This run uses the IHP SG13G2 PDK with a modified .lib file. The gates' delay, capacitance and power values were changed, so the results differ from those of the original IHP SG13G2. The other PDK files (.lef, .gds, wire RC) are unchanged.

===== config.mk =====
export PLATFORM = ihp-sg13g2
export DESIGN_NAME = booth_multiplier
export DESIGN_NICKNAME = d
export VERILOG_FILES = /design/src/rtl/booth_multiplier.sv
export SDC_FILE = /design/constraint.sdc
export NUM_CORES = 1
export LEC_CHECK = 0
export ABC_AREA = 1
export BUFFER_PORTS_ARGS = -buffer_cell sg13g2_buf_4
export CAP_MARGIN = 10
export CORE_MARGIN = 35
export CORE_UTILIZATION = 60
export CTS_BUF_LIST = sg13g2_buf_8 sg13g2_buf_16
export DETAILED_ROUTE_END_ITERATION = 7
export GPL_ROUTABILITY_DRIVEN = 0
export LIB_FILES = /design/modified/sg13g2_stdcell_typ_1p20V_25C.lib
export PLACE_DENSITY = 0.89
export SYNTH_ARGS = -nofsm -noshare
export SYNTH_HDL_FRONTEND = slang
export SYNTH_SLANG_ARGS = --single-unit

===== constraint.sdc =====
create_clock -name clk -period 3.3 [get_ports clk]
set_input_delay 0.66 -clock clk [delete_from_list [all_inputs] [get_ports clk]]
set_output_delay 0.66 -clock clk [all_outputs]
set_load 0.005 [all_outputs]

===== src/rtl/booth_multiplier.sv =====
// Signed 8x8 radix-4 Booth multiplier with a registered 16-bit product.
// Optional macro BOOTH_PIPE_EN adds a register stage after Booth recoding.
// The optional stage raises latency from 1 to 2 cycles. Results are identical in both builds.
module booth_multiplier (
  input  logic        clk,
  input  logic        rst,
  input  logic        in_valid,
  input  logic [7:0]  A,
  input  logic [7:0]  B,
  output logic        out_valid,
  output logic [15:0] result
);

  // A recoded digit is negative for groups 100, 101 and 110.
  // Group 111 is a zero digit, so it never requests a carry-in.
  function automatic logic booth_neg(input logic [2:0] grp);
    return (grp == 3'b100) || (grp == 3'b101) || (grp == 3'b110);
  endfunction

  // Forms the 10-bit partial product for one recoded group.
  // Negative digits return the ones' complement of the magnitude; booth_sum adds the +1.
  function automatic logic [9:0] booth_pp(input logic [2:0] grp, input logic signed [7:0] a);
    logic [9:0] a1;
    logic [9:0] a2;
    logic [9:0] mag;
    a1 = {{2{a[7]}}, a};
    a2 = {a[7], a, 1'b0};
    case (grp)
      3'b001, 3'b010, 3'b101, 3'b110: mag = a1;
      3'b011, 3'b100:                 mag = a2;
      default:                        mag = '0;
    endcase
    return booth_neg(grp) ? ~mag : mag;
  endfunction

  // Sign-extends each partial product and places it at weight 4^i.
  // The two's-complement carry-in bit goes to the same weight.
  // The sum is taken modulo 2^16.
  function automatic logic [15:0] booth_sum(input logic [3:0][9:0] pp, input logic [3:0] neg);
    logic [15:0] acc;
    acc = '0;
    for (int i = 0; i < 4; i++) begin
      acc = acc + ({{6{pp[i][9]}}, pp[i]} << (2 * i)) + (16'(neg[i]) << (2 * i));
    end
    return acc;
  endfunction

  logic [8:0]       bx;
  logic [3:0][9:0]  pp_d;
  logic [3:0]       neg_d;
  logic             sum_vld;
  logic [15:0]      sum_d;
  logic             out_valid_q;
  logic [15:0]      result_q;

  // Booth recoding: B with an implicit zero below the LSB, split into overlapping triplets
  always_comb begin
    bx    = {B, 1'b0};
    pp_d  = '0;
    neg_d = '0;
    for (int i = 0; i < 4; i++) begin
      pp_d[i]  = booth_pp(bx[2*i +: 3], A);
      neg_d[i] = booth_neg(bx[2*i +: 3]);
    end
  end

`ifdef BOOTH_PIPE_EN
  logic [3:0][9:0] pp_p0_q;
  logic [3:0]      neg_p0_q;
  logic            vld_p0_q;

  // Stage p0 valid bit: reset drops any pair in flight
  always_ff @(posedge clk) begin
    if (rst) vld_p0_q <= 1'b0;
    else     vld_p0_q <= in_valid;
  end

  // Stage p0 data: recoded partial products and carry-in bits, captured only for valid pairs
  always_ff @(posedge clk) begin
    if (in_valid) begin
      pp_p0_q  <= pp_d;
      neg_p0_q <= neg_d;
    end
  end

  assign sum_vld = vld_p0_q;
  assign sum_d   = booth_sum(pp_p0_q, neg_p0_q);
`else
  assign sum_vld = in_valid;
  assign sum_d   = booth_sum(pp_d, neg_d);
`endif

  // Output stage: the product updates only for valid pairs and holds its value across bubbles
  always_ff @(posedge clk) begin
    if (rst) begin
      out_valid_q <= 1'b0;
      result_q    <= '0;
    end else begin
      out_valid_q <= sum_vld;
      if (sum_vld) result_q <= sum_d;
    end
  end

  assign out_valid = out_valid_q;
  assign result    = result_q;

endmodule


===== ihp-sg13g2_excerpts/config.mk =====
# From ihp-sg13g2/config.mk (excerpt)
# The design's config.mk overrides what is set with ?=.
export DONT_USE_CELLS += \
sg13g2_lgcp_1 \
sg13g2_sighold \
sg13g2_slgcp_1 \
sg13g2_dfrbp_2
export IO_PLACER_V ?= Metal2
export IO_PLACER_H ?= Metal3
export CORE_MARGIN ?= 17.5
export PLACE_DENSITY ?= 0.65
export MIN_ROUTING_LAYER    ?= Metal2
export MAX_ROUTING_LAYER    ?= Metal5

===== ihp-sg13g2_excerpts/tech.lef =====
# From ihp-sg13g2/lef/sg13g2_tech.lef (excerpt)
LAYER Metal2
  TYPE ROUTING ;
  DIRECTION VERTICAL ;
  PITCH 0.48 ;
  WIDTH 0.20 ;
END Metal2
LAYER Metal3
  TYPE ROUTING ;
  DIRECTION HORIZONTAL ;
  PITCH 0.42 ;
  WIDTH 0.20 ;
END Metal3
LAYER Metal4
  TYPE ROUTING ;
  DIRECTION VERTICAL ;
  PITCH 0.48 ;
  WIDTH 0.20 ;
END Metal4
LAYER Metal5
  TYPE ROUTING ;
  DIRECTION HORIZONTAL ;
  PITCH 0.42 ;
  WIDTH 0.20 ;
END Metal5
# From ihp-sg13g2/lef/sg13g2_stdcell.lef (excerpt)
SITE CoreSite
  CLASS CORE ;
  SIZE 0.48 BY 3.78 ;
END CoreSite

===== ihp-sg13g2_excerpts/setRC.tcl =====
# From ihp-sg13g2/setRC.tcl (excerpt)
# Resistance in kohm and capacitance in pF, per um of wire. Final timing uses extracted values instead.
set_layer_rc -layer Metal2 -resistance 2.53519E-03 -capacitance 1.69121E-04
set_layer_rc -layer Metal3 -resistance 1.54329E-03 -capacitance 1.82832E-04
set_layer_rc -layer Metal4 -resistance 6.31424E-04 -capacitance 1.66454E-04
set_layer_rc -layer Metal5 -resistance 6.84051E-04 -capacitance 8.57431E-05
set_wire_rc -signal -resistance 2.07259E-03 -capacitance 1.73072E-04
set_wire_rc -clock -resistance 2.48603E-03 -capacitance 1.44812E-04

===== ihp-sg13g2_excerpts/modified/cells.lib =====
/* modified .lib (not the original values) */
/* Excerpt of the modified library that the flow read. It holds, for a selection of cell families,
   the type with the most instances after synthesis (run 1). It also covers part of the worst setup
   path after synthesis (run 1). Delay tables are given for some arcs of that path, cut to the rows
   and columns near its slews and loads. Where several tables fit an arc's edges, the slowest sets
   its delay; tables that set no delay on this path are left out. Further tables are examples, with
   their first few index points only. Everything else is left out. */
/* /design/modified/sg13g2_stdcell_typ_1p20V_25C.lib (modified) */
library (sg13g2_stdcell_typ_1p20V_25C) {
  delay_model : table_lookup;
  capacitive_load_unit (1,pf);
  leakage_power_unit : "1pW";
  time_unit : "1ns";
  voltage_unit : "1V";
  nom_voltage : 1.2;
  power_lut_template (POWER_7x7ds1) {
    variable_1 : input_transition_time;
    variable_2 : total_output_net_capacitance;
  }
  lu_table_template (TIMING_DELAY_7x7ds1) {
    variable_1 : input_net_transition;
    variable_2 : total_output_net_capacitance;
  }
  power_lut_template (passive_POWER_7x1ds1) {
    variable_1 : input_transition_time;
  }
  cell (sg13g2_a21oi_1) {
    area : 9.072;
    cell_leakage_power : 60.6728;
    pin (Y) {
      direction : "output";
      function : "!((A1*A2)+B1)";
      internal_power () {
        related_pin : "B1";
        rise_power (POWER_7x7ds1) {
          index_1 ("0.0186, 0.0966, 0.174");
          index_2 ("0.001, 0.0234, 0.039");
          values ( \
            "0.0044757, 0.0053687, 0.00528632", \
            "0.00435707, 0.00487202, 0.00496788", \
            "0.00466441, 0.00471924, 0.004838" \
          );
        }
      }
    }
    pin (A1) {
      direction : "input";
      capacitance : 0.00301392;
      rise_capacitance : 0.00298592;
      fall_capacitance : 0.00304192;
    }
    pin (A2) {
      direction : "input";
      capacitance : 0.00304949;
      rise_capacitance : 0.00309582;
      fall_capacitance : 0.00300316;
    }
    pin (B1) {
      direction : "input";
      capacitance : 0.00287829;
      rise_capacitance : 0.0029488;
      fall_capacitance : 0.00280779;
    }
  }
  cell (sg13g2_a22oi_1) {
    area : 10.8486;
    pin (Y) {
      direction : "output";
      function : "!((A1*A2)+(B1*B2))";
      timing () {
        related_pin : "B2";
        timing_sense : negative_unate;
        timing_type : combinational;
        when : "(A1 * !A2)";
        cell_rise (TIMING_DELAY_7x7ds1) {
          index_1 ("0.0186, 0.0966");
          index_2 ("0.001, 0.0234, 0.039");
          values ( \
            "0.042034, 0.155911, 0.233351", \
            "0.0659777, 0.186322, 0.264061" \
          );
        }
      }
    }
    pin (A1) {
      direction : "input";
      capacitance : 0.00310361;
      rise_capacitance : 0.00308057;
      fall_capacitance : 0.00312665;
    }
    pin (A2) {
      direction : "input";
      capacitance : 0.00309569;
      rise_capacitance : 0.00314706;
      fall_capacitance : 0.00304433;
    }
    pin (B1) {
      direction : "input";
      capacitance : 0.00303787;
      rise_capacitance : 0.00317505;
      fall_capacitance : 0.0029007;
    }
    pin (B2) {
      direction : "input";
      capacitance : 0.00301539;
      rise_capacitance : 0.00307879;
      fall_capacitance : 0.002952;
    }
  }
  cell (sg13g2_buf_8) {
    area : 23.5872;
    cell_leakage_power : 242.441;
    pin (X) {
      direction : "output";
      function : "A";
      timing () {
        related_pin : "A";
        timing_sense : positive_unate;
        timing_type : combinational;
        cell_fall (TIMING_DELAY_7x7ds1) {
          index_1 ("0.0186, 0.0966, 0.174");
          index_2 ("0.001, 0.1872, 0.312");
          values ( \
            "0.0529543, 0.108011, 0.138014", \
            "0.0841663, 0.140239, 0.170292", \
            "0.104947, 0.162837, 0.192903" \
          );
        }
      }
    }
    pin (A) {
      direction : "input";
      capacitance : 0.00856578;
      rise_capacitance : 0.00870885;
      fall_capacitance : 0.00842272;
    }
  }
  cell (sg13g2_dfrbpq_1) {
    area : 48.9888;
    cell_leakage_power : 178.681;
    pin (Q) {
      direction : "output";
      function : "IQ";
      timing () {
        related_pin : "CLK";
        timing_sense : non_unate;
        timing_type : rising_edge;
        cell_rise (TIMING_DELAY_7x7ds1) {
          index_1 ("0.0186, 0.0966");
          index_2 ("0.001, 0.0234, 0.039");
          values ( \
            "0.146933, 0.208263, 0.24898", \
            "0.18225, 0.24412, 0.284946" \
          );
        }
      }
    }
    pin (CLK) {
      direction : "input";
      capacitance : 0.00387755;
      rise_capacitance : 0.00415709;
      fall_capacitance : 0.00355142;
      internal_power () {
        rise_power (passive_POWER_7x1ds1) {
          index_1 ("0.0186, 0.0966, 0.174");
          values ( \
            "0.0173435, 0.016737, 0.0167784" \
          );
        }
      }
    }
    pin (D) {
      direction : "input";
      capacitance : 0.00198747;
      rise_capacitance : 0.00197334;
      fall_capacitance : 0.00200161;
    }
    pin (RESET_B) {
      direction : "input";
      capacitance : 0.00712132;
      rise_capacitance : 0.00713523;
      fall_capacitance : 0.00710973;
    }
    ff (IQ,IQN) {
      clear : "RESET_B'";
      clocked_on : "CLK";
      next_state : "D";
    }
  }
  cell (sg13g2_inv_1) {
    area : 5.4432;
    cell_leakage_power : 31.5016;
    pin (Y) {
      direction : "output";
      function : "!(A)";
      timing () {
        related_pin : "A";
        timing_sense : negative_unate;
        timing_type : combinational;
        cell_rise (TIMING_DELAY_7x7ds1) {
          index_1 ("0.0966, 0.174");
          index_2 ("0.001, 0.0234");
          values ( \
            "0.0402317, 0.128653", \
            "0.0499539, 0.16264" \
          );
        }
      }
    }
    pin (A) {
      direction : "input";
      capacitance : 0.00321154;
      rise_capacitance : 0.0032695;
      fall_capacitance : 0.0031536;
    }
  }
  cell (sg13g2_nand2_1) {
    area : 7.2576;
    cell_leakage_power : 29.2484;
    pin (Y) {
      direction : "output";
      function : "!(A*B)";
      internal_power () {
        related_pin : "B";
        rise_power (POWER_7x7ds1) {
          index_1 ("0.0186, 0.0966");
          index_2 ("0.001, 0.0234, 0.039");
          values ( \
            "0.00364448, 0.00392014, 0.00387402", \
            "0.00335947, 0.0036658, 0.00367551" \
          );
        }
      }
    }
    pin (A) {
      direction : "input";
      capacitance : 0.00349198;
      rise_capacitance : 0.00354244;
      fall_capacitance : 0.00344151;
    }
    pin (B) {
      direction : "input";
      capacitance : 0.00360353;
      rise_capacitance : 0.0037462;
      fall_capacitance : 0.00346084;
    }
  }
  cell (sg13g2_nand2_2) {
    area : 10.8864;
    pin (Y) {
      direction : "output";
      function : "!(A*B)";
      timing () {
        related_pin : "A";
        timing_sense : negative_unate;
        timing_type : combinational;
        cell_fall (TIMING_DELAY_7x7ds1) {
          index_1 ("0.0186, 0.0966");
          index_2 ("0.001, 0.0468");
          values ( \
            "0.0260935, 0.120778", \
            "0.0457443, 0.159692" \
          );
        }
      }
    }
    pin (A) {
      direction : "input";
      capacitance : 0.00676586;
      rise_capacitance : 0.00687791;
      fall_capacitance : 0.00665383;
    }
    pin (B) {
      direction : "input";
      capacitance : 0.00691289;
      rise_capacitance : 0.0072023;
      fall_capacitance : 0.00662348;
    }
  }
  cell (sg13g2_nor2_1) {
    area : 7.2576;
    cell_leakage_power : 57.2172;
    pin (Y) {
      direction : "output";
      function : "!(A+B)";
      timing () {
        related_pin : "A";
        timing_sense : negative_unate;
        timing_type : combinational;
        cell_rise (TIMING_DELAY_7x7ds1) {
          index_1 ("0.0186, 0.0966");
          index_2 ("0.001, 0.0234, 0.039");
          values ( \
            "0.0423674, 0.174646, 0.265323", \
            "0.0662667, 0.20608, 0.297062" \
          );
        }
      }
    }
    pin (A) {
      direction : "input";
      capacitance : 0.0044698;
      rise_capacitance : 0.0044279;
      fall_capacitance : 0.00451169;
    }
    pin (B) {
      direction : "input";
      capacitance : 0.00429102;
      rise_capacitance : 0.00439937;
      fall_capacitance : 0.00418265;
    }
  }
  cell (sg13g2_o21ai_1) {
    area : 9.072;
    cell_leakage_power : 62.0536;
    pin (Y) {
      direction : "output";
      function : "!((A1+A2)*B1)";
      timing () {
        related_pin : "A1";
        timing_sense : negative_unate;
        timing_type : combinational;
        cell_rise (TIMING_DELAY_7x7ds1) {
          index_1 ("0.0186, 0.0966");
          index_2 ("0.001, 0.0234, 0.039");
          values ( \
            "0.0588205, 0.196792, 0.291266", \
            "0.0839065, 0.225308, 0.320031" \
          );
        }
      }
    }
    pin (A1) {
      direction : "input";
      capacitance : 0.00401214;
      rise_capacitance : 0.00412237;
      fall_capacitance : 0.00390191;
    }
    pin (A2) {
      direction : "input";
      capacitance : 0.00397531;
      rise_capacitance : 0.00419777;
      fall_capacitance : 0.00375286;
    }
    pin (B1) {
      direction : "input";
      capacitance : 0.00381946;
      rise_capacitance : 0.00392655;
      fall_capacitance : 0.00371237;
    }
  }
  cell (sg13g2_or2_1) {
    area : 9.072;
    cell_leakage_power : 60.8944;
    pin (X) {
      direction : "output";
      function : "(A+B)";
      timing () {
        related_pin : "B";
        timing_sense : positive_unate;
        timing_type : combinational;
        cell_rise (TIMING_DELAY_7x7ds1) {
          index_1 ("0.0186, 0.0966, 0.174");
          index_2 ("0.001, 0.0234");
          values ( \
            "0.0584536, 0.131954", \
            "0.0967284, 0.171009", \
            "0.120728, 0.195953" \
          );
        }
      }
    }
    pin (A) {
      direction : "input";
      capacitance : 0.00249344;
      rise_capacitance : 0.00248389;
      fall_capacitance : 0.00250297;
    }
    pin (B) {
      direction : "input";
      capacitance : 0.00232009;
      rise_capacitance : 0.00237245;
      fall_capacitance : 0.00226772;
    }
  }
  cell (sg13g2_tiehi) {
    area : 7.2576;
    cell_leakage_power : 35.4203;
    pin (L_HI) {
      direction : "output";
      function : "1";
    }
  }
  cell (sg13g2_xnor2_1) {
    area : 14.5152;
    cell_leakage_power : 101.279;
    pin (Y) {
      direction : "output";
      function : "!(A^B)";
      timing () {
        related_pin : "A";
        timing_sense : positive_unate;
        timing_type : combinational;
        when : "B";
        cell_fall (TIMING_DELAY_7x7ds1) {
          index_1 ("0.0186, 0.0966");
          index_2 ("0.001, 0.0234");
          values ( \
            "0.0989583, 0.23345", \
            "0.14836, 0.283135" \
          );
        }
      }
    }
    pin (A) {
      direction : "input";
      capacitance : 0.00612775;
      rise_capacitance : 0.00616393;
      fall_capacitance : 0.00609157;
    }
    pin (B) {
      direction : "input";
      capacitance : 0.00554626;
      rise_capacitance : 0.00556947;
      fall_capacitance : 0.00552304;
    }
  }
}

The following results are with the modified .lib, not the original.
## Use of the excerpt's cells after synthesis (run 1)

Cells by type:

| cell | count | total area (sq um) |
|---|---|---|
| nand2_1 | 126 | 914.5 |
| inv_1 | 64 | 348.4 |
| a21oi_1 | 56 | 508.0 |
| o21ai_1 | 35 | 317.5 |
| nor2_1 | 29 | 210.5 |
| xnor2_1 | 28 | 406.4 |
| nand2_2 | 22 | 239.5 |
| dfrbpq_1 | 17 | 832.8 |
| a22oi_1 | 10 | 108.5 |
| buf_8 | 7 | 165.1 |
| or2_1 | 1 | 9.1 |
| tiehi | 1 | 7.3 |
| other types (18) | 162 | 1,667.4 |
| all cells | 558 | 5,734.9 |

## Worst setup path after synthesis (run 1), arc by arc

Ideal clock, no wire load.

- Path kind: input to register
- Input arrival: 0.6600 ns

Arc by arc:

| cell | pins | edges | input transition (ns) | load (pF) | arc delay (ns) |
|---|---|---|---|---|---|
| buf_8 | A->X | fall->fall | 0.0000 | 0.0462 | 0.0588 |
| nand2_2 | A->Y | fall->rise | 0.0270 | 0.0100 | 0.0338 |
| inv_2 | A->Y | rise->fall | 0.0298 | 0.0160 | 0.0393 |
| nor2_2 | B->Y | fall->rise | 0.0323 | 0.0437 | 0.1663 |
| inv_4 | A->Y | rise->fall | 0.1973 | 0.0351 | 0.0856 |
| a22oi_1 | B2->Y | fall->rise | 0.0627 | 0.0137 | 0.1223 |
| inv_2 | A->Y | rise->fall | 0.1322 | 0.0103 | 0.0580 |
| xnor2_1 | A->Y | fall->fall | 0.0409 | 0.0108 | 0.1719 |
| inv_1 | A->Y | fall->rise | 0.1161 | 0.0035 | 0.0534 |
| nand2_1 | A->Y | rise->fall | 0.0420 | 0.0069 | 0.0593 |
| nand2_1 | A->Y | fall->rise | 0.0561 | 0.0099 | 0.0586 |
| nand2b_2 | B->Y | rise->fall | 0.0574 | 0.0069 | 0.0492 |
| nand2_1 | A->Y | fall->rise | 0.0380 | 0.0069 | 0.0435 |
| nand2b_2 | B->Y | rise->fall | 0.0507 | 0.0172 | 0.0706 |
| nand2_2 | B->Y | fall->rise | 0.0637 | 0.0059 | 0.0440 |
| or2_1 | B->X | rise->rise | 0.0326 | 0.0106 | 0.0970 |
| nand2_2 | A->Y | rise->fall | 0.0602 | 0.0102 | 0.0576 |
| nor2_1 | A->Y | fall->rise | 0.0464 | 0.0073 | 0.0888 |
| nand2_1 | B->Y | rise->fall | 0.0853 | 0.0026 | 0.0598 |
| nand2b_2 | A_N->Y | fall->fall | 0.0366 | 0.0066 | 0.0995 |
| nand2_2 | B->Y | fall->rise | 0.0341 | 0.0149 | 0.0474 |
| xnor2_1 | B->Y | rise->rise | 0.0431 | 0.0030 | 0.1170 |
| a21oi_1 | A1->Y | rise->fall | 0.1084 | 0.0020 | 0.0657 |

- Arrival: 2.4076 ns
- Data required time: 3.1819 ns
- Path slack: 0.7744 ns

The following results are with the modified .lib, not the original.
==> summary.md, run 1 <==
| Metric | Value |
|---|---|
| Postcts setup bufs | 0 |
| Vias in the first global route | 3211 |
| Hold crit path type | register to register |
| Status | finished, final reports clean |
| Power density over cell area | around 280 nW/µm² |
| Final WS setup | roughly 0.47 ns |
| Die area | roughly 28000 µm² |
| H-tree depth | 2 |
| Setup_tns | 0 ns |
| Sink Count | 17 |
| Worst-path cell chain | buf_4 > buf_1 > a21oi_2 > a21oi_1 > inv_1 > nand2b_1 > nand2_2 > inv_2 > xnor2_1 > nand2b_1 > a21oi_1 > nand2b_1 > nand2_1 > nand3_1 > nand2_1 > nor2_1 > nand2_1 > nand2b_2 > nand2_2 > a21oi_2 > nand2b_1 > a21oi_1 |
| Final Hold Vio Count | 0 |
| Hold path startpoint | result[15] |
| Setup violators final | 0 |
| Hold-critical path depth | 2 |
| CP max FO | 6 |
| Die Height | 168 µm |
| Gr usage total | 0.0537 |
| FMAX | roughly 350 MHz |
| Synth cell count leaders | 126 x nand2_1, 64 x inv_1, 64 x nand3_1, 56 x a21oi_1, 35 x o21ai_1 |
| Combinational fraction of design power | 0.571 |
| Pins over their fanout limit | 0 |
| Area growth from synthesis to layout | 9.97% |
| # nets final | roughly 630 |
| Final core occ | 0.685 |
| Place WS | between 0.3 and 0.4 ns |
| Global route overflow | 0 |
| Sequential share of power | 0.298 |
| Power Total | between 0.0015 and 0.002 W |
| CTS Root Cell | buf_8 |
| Critical path class | primary input to register |
| Synth Flop Type | dfrbpq_1 |
| Mean routed wirelength per cell | around 19 µm |
| Syn Inst Count | about 560 |
| CP peak stage delay | 0.24 ns |
| Worst r2r src | result[6] |
| Routed vias/inst | 5.83 |
| Req. time, crit path | between 3 and 4 ns |
| DR pass1 iterations | 5 |
| CORE AREA | approximately 9000 µm² |
| CTS tree | built |
| Starting Density | 0.623 |
| Ys Warns | 1 |
| Cell with the most instances on the worst path | nand2b_1 |
| Post-CTS sizing | 0 |
| Max-cap violations | 0 |
| Syn Std Cell Area | 5740 µm² |
| Tap Cells | 0 |
| R2R cell count | 2 |
| Flops & latches, synth | 17 |
| Max-slew headroom | 0.881 |
| Critical-path top delay cell | xnor2_1 |
| Total CTS buffers | 5 |
| Vias | roughly 3600 |
| Post-route cell area | between 6000 and 7000 µm² |
| Top post-synthesis cells by area | nand2_1 16%, dfrbpq_1 15%, nand3_1 10% |
| Worst-margin pin slew | 0.298 ns |
| Critical path arrival | approximately 2.8 ns |
| CTS Buffer Depth | 2 |
| Antenna Nets Post-Route | 0 |
| CP Launch Type | primary input |
| Hold Path End | result[15] |
| Final wirelength | between 10000 and 15000 µm |
| Core Rows | 25 |
| Hpwl dp | between 9000 and 10000 µm |
| Min Tclk post-route | 2.83 ns |
| Post-synthesis sequential area ratio | 0.145 |
| Count of cell types in the netlist | 30 |
| Area after DPL | roughly 6200 µm² |
| Crit end category | register |
| IR drop worst, VDD | around 4800 µV |
| DR DRC count | 0 |
| CP startpoint | B[0] |
| R2R Path End | result[6] |
| Static leakage | approximately 120 nW |
| NetSw | slightly below 0.0006 W |
| Worst Clk Skew | 0 ns |
| Largest net degree at the start of global routing | 9 |
| Clk network pwr share | 0.130 |
| IO buf count | 35 |
| Register-to-register setup slack | 2.83 ns |
| Final Slew Violations | 0 |
| Clock transition at path regs | approximately 0.02 ns |
| Initial antenna violation count | 0 |
| Sw Ratio | 0.322 |
| Synth area leader | nand2_1 |
| Die Span X | around 170 µm |
| I/O pin count | 36 |
| Share of cells above drive strength 1 | 0.169 |
| RSZ-0062 raised after global routing | false |
| First-pass GRT wire length | 18600 µm |
| Syn Area/Cell | roughly 10 µm² |
| Crit share post-route | 0.858 |
| Most instantiated library cell after synthesis | nand2_1 |
| Antenna cell count | 0 |
| Post-synth top area share | 0.159 |
| Int Pwr | 0.00121 W |
| Cts hold-fix bufs | 0 |
| Iteration-0 DRC Markers | 277 |
| Latest clock arrival within the worst-skew pair | between 0.1 and 0.15 ns |
## power groups by stage
stage / Clock, W / Sequential (W) / Combinational [W]
6_report: 0.000233 / 0.000533 / 0.00102
3_3_place_gp: 0 / 0.000536 / 0.000984
3_5_place_dp: 0 / 0.000537 / 0.00101
4_1_cts: 0.000235 / 0.000534 / 0.00102
2_1_floorplan: 0 / 0.000534 / 0.000838
5_1_grt: 0.000249 / 0.000536 / 0.00110
## metal layers
layer,share of wire,vias up,track usage,wire length (µm)
Metal1,-,1901,-,-
Metal2,0.56,1565,0.144,6440
Metal3,0.40,98,0.0778,4530
Metal4,0.044,0,0,505
Metal5,0,-,0,0
## per-stage QoR
stage,std cells,hold slack [ns]
3_5_place_dp,603,0.279
4_1_cts,611,0.286
6_report,611,0.282
5_1_grt,611,0.295
2_1_floorplan,574,0.266
3_3_place_gp,603,0.276
## worst max-delay path, delay by kind of cell
kind | cells | cell delay [ns]
compound gates | 5 | 0.44
xor+xnor | 1 | 0.24
simple gates | 12 | 1.12
buf+inv | 4 | 0.36
## placed cells by master, fill, tap and decap left out, drive strengths merged
| master | n |
|---|---|
| nand2 | 148 |
| inv | 78 |
| a21oi | 65 |
| nand3 | 64 |
| buf | 52 |
| nor2 | 37 |
| o21ai | 35 |
| xnor2 | 28 |
| nand2b | 27 |
| dfrbpq | 17 |
| tiehi | 17 |
| a22oi | 10 |
| nor2b | 9 |
| nor3 | 7 |
| a21o | 7 |
| nand3b | 4 |
| xor2 | 4 |
| or2 | 1 |
| a221oi | 1 |
## cell families (layout without fill, tap and decap cells)
group / count (synthesis) / after routing / share of synthesized area
compound gates: 118 / 118 / 0.204
xor+xnor: 32 / 32 / 0.0810
buf+inv: 93 / 130 / 0.125
flops: 17 / 17 / 0.145
other cells: 1 / 17 / 0.00127
simple gates: 297 / 297 / 0.444
## registers in the layout, indices dropped and copies added, names as in the netlist
signal,cells
result,16
out_valid,1
## final cells by class
| cell class | count | area [µm²] |
|---|---|---|
| Multi-Input combinational cell | 447 | 4180 |
| Clock buffer | 5 | 118 |
| Clock inverter | 3 | 16.3 |
| Fill cell | 502 | 2900 |
| Tie cell | 17 | 123 |
| Sequential cell | 17 | 833 |
| Inverter | 75 | 443 |
| Timing Repair Buffer | 47 | 597 |
## worst max-delay path by stage
| stage | endpoint | slack, ns | cells past startpoint |
|---|---|---|---|
| 3_5_place_dp | result[13] | 0.36 | 21 |
| 4_1_cts | result[14] | 0.50 | 23 |
| 3_3_place_gp | result[13] | 0.53 | 22 |
| 2_1_floorplan | result[13] | 0.77 | 23 |
| 5_1_grt | result[14] | 0.23 | 23 |
| 6_report | result[14] | 0.47 | 22 |
Note: power is estimated with default switching activity, not from simulation.
==> run 2, diff against run 1 <==
--- a/config.mk
+++ b/config.mk
@@ -9,12 +9,11 @@
 export BUFFER_PORTS_ARGS = -buffer_cell sg13g2_buf_4
 export CAP_MARGIN = 10
 export CORE_MARGIN = 35
-export CORE_UTILIZATION = 60
+export CORE_UTILIZATION = 55
 export CTS_BUF_LIST = sg13g2_buf_8 sg13g2_buf_16
 export DETAILED_ROUTE_END_ITERATION = 7
-export GPL_ROUTABILITY_DRIVEN = 0
 export LIB_FILES = /design/modified/sg13g2_stdcell_typ_1p20V_25C.lib
-export PLACE_DENSITY = 0.89
+export PLACE_DENSITY = 0.83
 export SYNTH_ARGS = -nofsm -noshare
 export SYNTH_HDL_FRONTEND = slang
 export SYNTH_SLANG_ARGS = --single-unit
The following results are with the modified .lib, not the original.
==> run 2 against run 1 <==
  * Power barely moved
  * Clock power barely moved
  * Sequential power barely moved
  * Global-route usage fell by 0.19 points
  * Design area barely moved
  * Critical endpoint is now result[10]
  * Largest power group unchanged
  * Critical path depth fell by 5
  * Fmax fell by 1.3%
  * Combinational power barely moved
  * Count of clock-buffer cells in the layout did not move
  * Routed wire length rose by 0.75%
  * Via count fell by 2.2%
  * Register-to-register slack improved by 0.05 ns
==> summary.md, run 2 (synthesized netlist as in run 1, its figures left out) <==
| Metric | Value |
|---|---|
| Inst Count DP | approximately 600 |
| IO buf count | 35 |
| Setup_tns | 0 ns |
| Combinational fraction of design power | 0.570 |
| Critical path class | primary input to register |
| IR drop worst, VDD | around 4400 µV |
| Power density over cell area | about 280 nW/µm² |
| CP Launch Type | primary input |
| DR DRC count | 0 |
| Setup violators final | 0 |
| Mean routed wirelength per cell | 18.9 µm |
| Min Tclk post-route | ~2.9 ns |
| Global route overflow | 0 |
| Most frequent cells in the layout | 126 x nand2_1, 67 x inv_1, 64 x nand3_1, 56 x a21oi_1 |
| CTS Buffer Depth | 2 |
| RePlAce Congestion | 0.498 |
| Post-CTS sizing | 0 |
| Sink Count | 17 |
| I/O pin count | 36 |
| Max-slew headroom | 0.880 |
| Gr usage total | 0.0519 |
| DR pass1 iterations | 4 |
| Die Span X | 172 µm |
| Share of cells above drive strength 1 | 0.167 |
| Max reg flops | 16 |
| Buf/Inv on CP | 4 |
| First-pass GRT wire length | approximately 18000 µm |
| Initial antenna violation count | 0 |
| Final wirelength | around 12000 µm |
| Most common cell after layout, fill and taps aside | nand2_1 |
| Largest net degree at the start of global routing | 9 |
| # nets final | around 630 |
| Area growth from synthesis to layout | 9.93% |
| Latest clock arrival within the worst-skew pair | between 0.1 and 0.15 ns |
| Sequential share of power | 0.298 |
| Total CTS buffers | 5 |
| Routed vias/inst | 5.70 |
| Antenna Nets Post-Route | 0 |
| Iteration-0 DRC Markers | 240 |
| Non-filler cells, final | 611 |
| Cts hold-fix bufs | 0 |
| Static leakage | 142 nW |
| Tap Cells | 0 |
| Req. time, crit path | 3.30 ns |
| Int Pwr | 0.00121 W |
| CP max FO | 8 |
| Final Slew Violations | 0 |
| Worst Clk Skew | 0 ns |
| Crit share post-route | 0.870 |
| Worst-path cell chain | buf_4 > buf_1 > inv_1 > xnor2_1 > a21oi_1 > xnor2_1 > xnor2_1 > nor2b_2 > a21oi_1 > nor2_1 > nand2_1 > inv_1 > nand3_1 > nand2_2 > a22oi_1 > xnor2_1 > a21oi_1 |
| Cell with the most instances on the worst path | xnor2_1 |
| Pins over their fanout limit | 0 |
| CORE AREA | roughly 10000 µm² |
| Crit end category | register |
| Core Rows | 26 |
| Final core occ | 0.630 |
| Vias in the first global route | between 3000 and 4000 |
| Sw Ratio | 0.322 |
| CP peak stage delay | between 0.2 and 0.3 ns |
| Filler cell count | 590 |
| Final Hold Vio Count | 0 |
| Clk network pwr share | 0.132 |
| Vias | 3484 |
| CTS Root Cell | buf_8 |
| WHS | between 0.2 and 0.3 ns |
| Critical path's top delay family | XOR/XNOR gates |
| Critical path arrival | 2.87 ns |
| Postcts setup bufs | 0 |
| RSZ-0062 raised after global routing | false |
| Worst-margin pin slew | 0.302 ns |
| H-tree depth | 2 |
| Antenna cell count | 0 |
| Hpwl dp | about 10000 µm |
| NetSw | 0.000576 W |
| CTS tree | built |
| Starting Density | 0.573 |
| FMAX | 348 MHz |
| Clock transition at path regs | around 0.020 ns |
| Critical-path top delay cell | xnor2_1 |
| Hold crit path type | register to register |
| Die area | 29600 µm² |
| Status | finished, final reports clean |
| Die Height | around 170 µm |
| Max-cap violations | 0 |
-- run 2: through the flow --
stage	area (µm²)	total power, W	setup slack, ns
2_1_floorplan	5850	0.00137	0.774
3_3_place_gp	6170	0.00153	0.391
3_5_place_dp	6170	0.00155	0.317
4_1_cts	6310	0.00179	0.433
5_1_grt	6310	0.00189	0.221
6_report	6310	0.00179	0.429
-- run 2: layer usage --
| layer | routed length [µm] | vias up | GRT usage |
|---|---|---|---|
| Metal5 | 0 | - | 0 |
| Metal4 | 608 | 0 | 0.00197 |
| Metal3 | 4460 | 97 | 0.0753 |
| Metal2 | 6500 | 1482 | 0.137 |
| Metal1 | - | 1905 | - |
-- run 2: power by group through the flow --
stage | registers (W) | clock network, W | logic, W
floorplan | 0.000534 | 0 | 0.000838
global placement | 0.000536 | 0 | 0.000990
detailed placement | 0.000537 | 0 | 0.00102
CTS | 0.000534 | 0.000237 | 0.00102
global route | 0.000536 | 0.000246 | 0.00111
finish | 0.000533 | 0.000235 | 0.00102
-- run 2: path summary, 6_finish.rpt --
check,from,end,slack (ns),cells past startpoint
max,B[1],result[10],0.43,17
min,result[5],result[5],0.29,2
min reg2reg,result[5],result[5],0.29,2
max reg2reg,result[12],result[12],2.88,2
-- run 2: final cells by class --
cell class                      count  area, µm²  share of cell area
Sequential cell                    17        833               0.132
Multi-Input combinational cell    447       4180               0.662
Clock buffer                        5        118              0.0187
Timing Repair Buffer               47        595              0.0944
Inverter                           75        443              0.0702
Clock inverter                      3       16.3             0.00259
Tie cell                           17        123              0.0196
-- run 2: worst reg2reg max path: cells and delay by family, from the launching register on --
kind           cells  stage delay (ns)
AO/OA/AOI/OAI      2             0.13
flip-flops         1             0.18
==> run 3, diff against run 2 <==
--- a/config.mk
+++ b/config.mk
@@ -13,6 +13,7 @@
 export CTS_BUF_LIST = sg13g2_buf_8 sg13g2_buf_16
 export DETAILED_ROUTE_END_ITERATION = 7
 export LIB_FILES = /design/modified/sg13g2_stdcell_typ_1p20V_25C.lib
+export MAX_ROUTING_LAYER = Metal4
 export PLACE_DENSITY = 0.83
 export SYNTH_ARGS = -nofsm -noshare
 export SYNTH_HDL_FRONTEND = slang
The following results are with the modified .lib, not the original.
==> run 3 against run 2 <==
  * Via count shrank 0.52%
  * Cell count is the same
  * Clock power is essentially flat
  * Sequential cell count is the same
  * Sequential power is essentially flat
  * Core utilization is the same
  * Design area is the same
  * Global-route usage grew 2.0 points
  * Count of clock-buffer cells in the layout is the same
  * Largest cell class unchanged
==> summary.md, run 3 (synthesized netlist as in run 1, its figures left out) <==
| Metric | Value |
|---|---|
| Status | finished, final reports clean |
| Most frequent cells in the layout | 126 x nand2_1, 67 x inv_1, 64 x nand3_1, 56 x a21oi_1 |
| Postcts setup bufs | 0 |
| Global route overflow | 0 |
| Routed vias/inst | 5.67 |
| Die Span X | between 150 and 200 µm |
| DR pass1 iterations | 4 |
| RSZ-0062 raised after global routing | false |
| WHS | 0.284 ns |
| Hold crit path type | register to register |
| Initial antenna violation count | 0 |
| Clk network pwr share | 0.131 |
| Critical path's top delay family | XOR/XNOR gates |
| Power Total | 0.00179 W |
| Cell with the most instances on the worst path | xnor2_1 |
| Most common cell after layout, fill and taps aside | nand2_1 |
| NetSw | 0.000574 W |
| # nets final | ~630 |
| H-tree depth | 2 |
| CP max FO | 8 |
| Antenna cell count | 0 |
| Vias | approximately 3500 |
| IO buf count | 35 |
| CP Launch Type | primary input |
| Post-CTS sizing | 0 |
| DR DRC count | 0 |
| Int Pwr | approximately 0.0012 W |
| Req. time, crit path | 3.30 ns |
| Mean routed wirelength per cell | 18.9 µm |
| Worst-margin pin slew | 0.303 ns |
| Total CTS buffers | 5 |
| R2R Path End | result[12] |
| Clock transition at path regs | ~0.020 ns |
| Static leakage | 142 nW |
| IR drop worst, VDD | 4390 µV |
| Critical path arrival | between 2 and 3 ns |
| Cts hold-fix bufs | 0 |
| Antenna Nets Post-Route | 0 |
| Sw Ratio | 0.321 |
| Pins over their fanout limit | 0 |
| Max reg flops | 16 |
| CTS tree | built |
| Die Height | 172 µm |
| Hold-critical path depth | 2 |
| Critical-path top delay cell | xnor2_1 |
| FMAX | between 300 and 400 MHz |
| CORE AREA | approximately 10000 µm² |
| Crit share post-route | 0.867 |
| WL Metal3 | around 4400 µm |
| R2R cell count | 2 |
| Combinational fraction of design power | 0.571 |
| Tap Cells | 0 |
| Largest net degree at the start of global routing | 9 |
| Core Rows | 26 |
| Max-slew headroom | 0.879 |
| Min Tclk post-route | 2.86 ns |
| Crit end category | register |
| CTS Buffer Depth | 2 |
| Sink Count | 17 |
| Starting Density | 0.573 |
| I/O pin count | 36 |
| WL Metal2 | roughly 6400 µm |
| Setup_tns | 0 ns |
| RePlAce Congestion | approximately 0.62 |
| Vias in the first global route | 3262 |
| Gr usage total | 0.0718 |
| Worst Clk Skew | 0 ns |
| Worst r2r src | result[12] |
| Critical path class | primary input to register |
| Share of cells above drive strength 1 | 0.167 |
| Buf/Inv on CP | 4 |
| Area growth from synthesis to layout | 9.93% |
| Sequential share of power | 0.299 |
| Final Slew Violations | 0 |
| Power density over cell area | 283 nW/µm² |
| Hold path startpoint | result[5] |
| CP peak stage delay | 0.27 ns |
| CTS Root Cell | buf_8 |
| Worst-path cell chain | buf_4 > buf_1 > inv_1 > xnor2_1 > a21oi_1 > xnor2_1 > xnor2_1 > nor2b_2 > a21oi_1 > nor2_1 > nand2_1 > inv_1 > nand3_1 > nand2_2 > a22oi_1 > xnor2_1 > a21oi_1 |
| Setup violators final | 0 |
| Hpwl dp | 10000 µm |
| Final wirelength | 11500 µm |
| Latest clock arrival within the worst-skew pair | 0.12 ns |
| First-pass GRT wire length | approximately 18000 µm |
| Hold Path End | result[5] |
| Max-cap violations | 0 |
| Die area | ~30000 µm² |
| Register-to-register setup slack | approximately 2.9 ns |
| Metal4 WL | roughly 690 µm |
| Final Hold Vio Count | 0 |
| Iteration-0 DRC Markers | ~250 |
-- run 3: metrics by stage --
step,utilization,instances,setup WS (ns),cell area [µm²]
4_1_cts,0.630,611,0.433,6310
2_1_floorplan,-,574,0.774,5850
3_3_place_gp,0.617,603,0.391,6170
3_5_place_dp,0.617,603,0.317,6170
5_1_grt,0.630,611,0.218,6310
6_report,0.630,611,0.439,6310
-- run 3: layer usage --
metal   GRT usage  vias up  part of all wire
Metal2      0.137     1461              0.56
Metal1          -     1905                 -
Metal5          -        -                 0
Metal3     0.0755      100              0.38
Metal4    0.00197        0             0.060
-- run 3: worst max path at each step --
stage               from          to  slack [ns]  depth (start not counted)
finish              B[1]  result[10]        0.44                         17
global route        B[1]  result[10]        0.22                         17
CTS                 B[1]  result[10]        0.43                         17
detailed placement  B[1]  result[10]        0.32                         17
global placement    B[1]  result[10]        0.39                         17
floorplan           B[3]  result[13]        0.77                         23
-- run 3: power by group through the flow --
| stage | logic (W) | registers [W] | clock network (W) |
|---|---|---|---|
| after floorplan | 0.000838 | 0.000534 | 0 |
| after global placement | 0.000990 | 0.000536 | 0 |
| after detailed placement | 0.00102 | 0.000537 | 0 |
| after CTS | 0.00102 | 0.000534 | 0.000237 |
| after global routing | 0.00111 | 0.000536 | 0.000247 |
| final | 0.00102 | 0.000533 | 0.000234 |
-- run 3: final cells by class --
| class | instances | area (µm²) |
|---|---|---|
| Sequential cell | 17 | 833 |
| Tie cell | 17 | 123 |
| Clock inverter | 3 | 16.3 |
| Multi-Input combinational cell | 447 | 4180 |
| Inverter | 75 | 443 |
| Fill cell | 590 | 3700 |
| Timing Repair Buffer | 47 | 595 |
| Clock buffer | 5 | 118 |
-- run 3: worst reg2reg max path: cells and delay by family, from the launching register on --
family	cells	stage delay [ns]
flops	1	0.18
compound gates	2	0.13
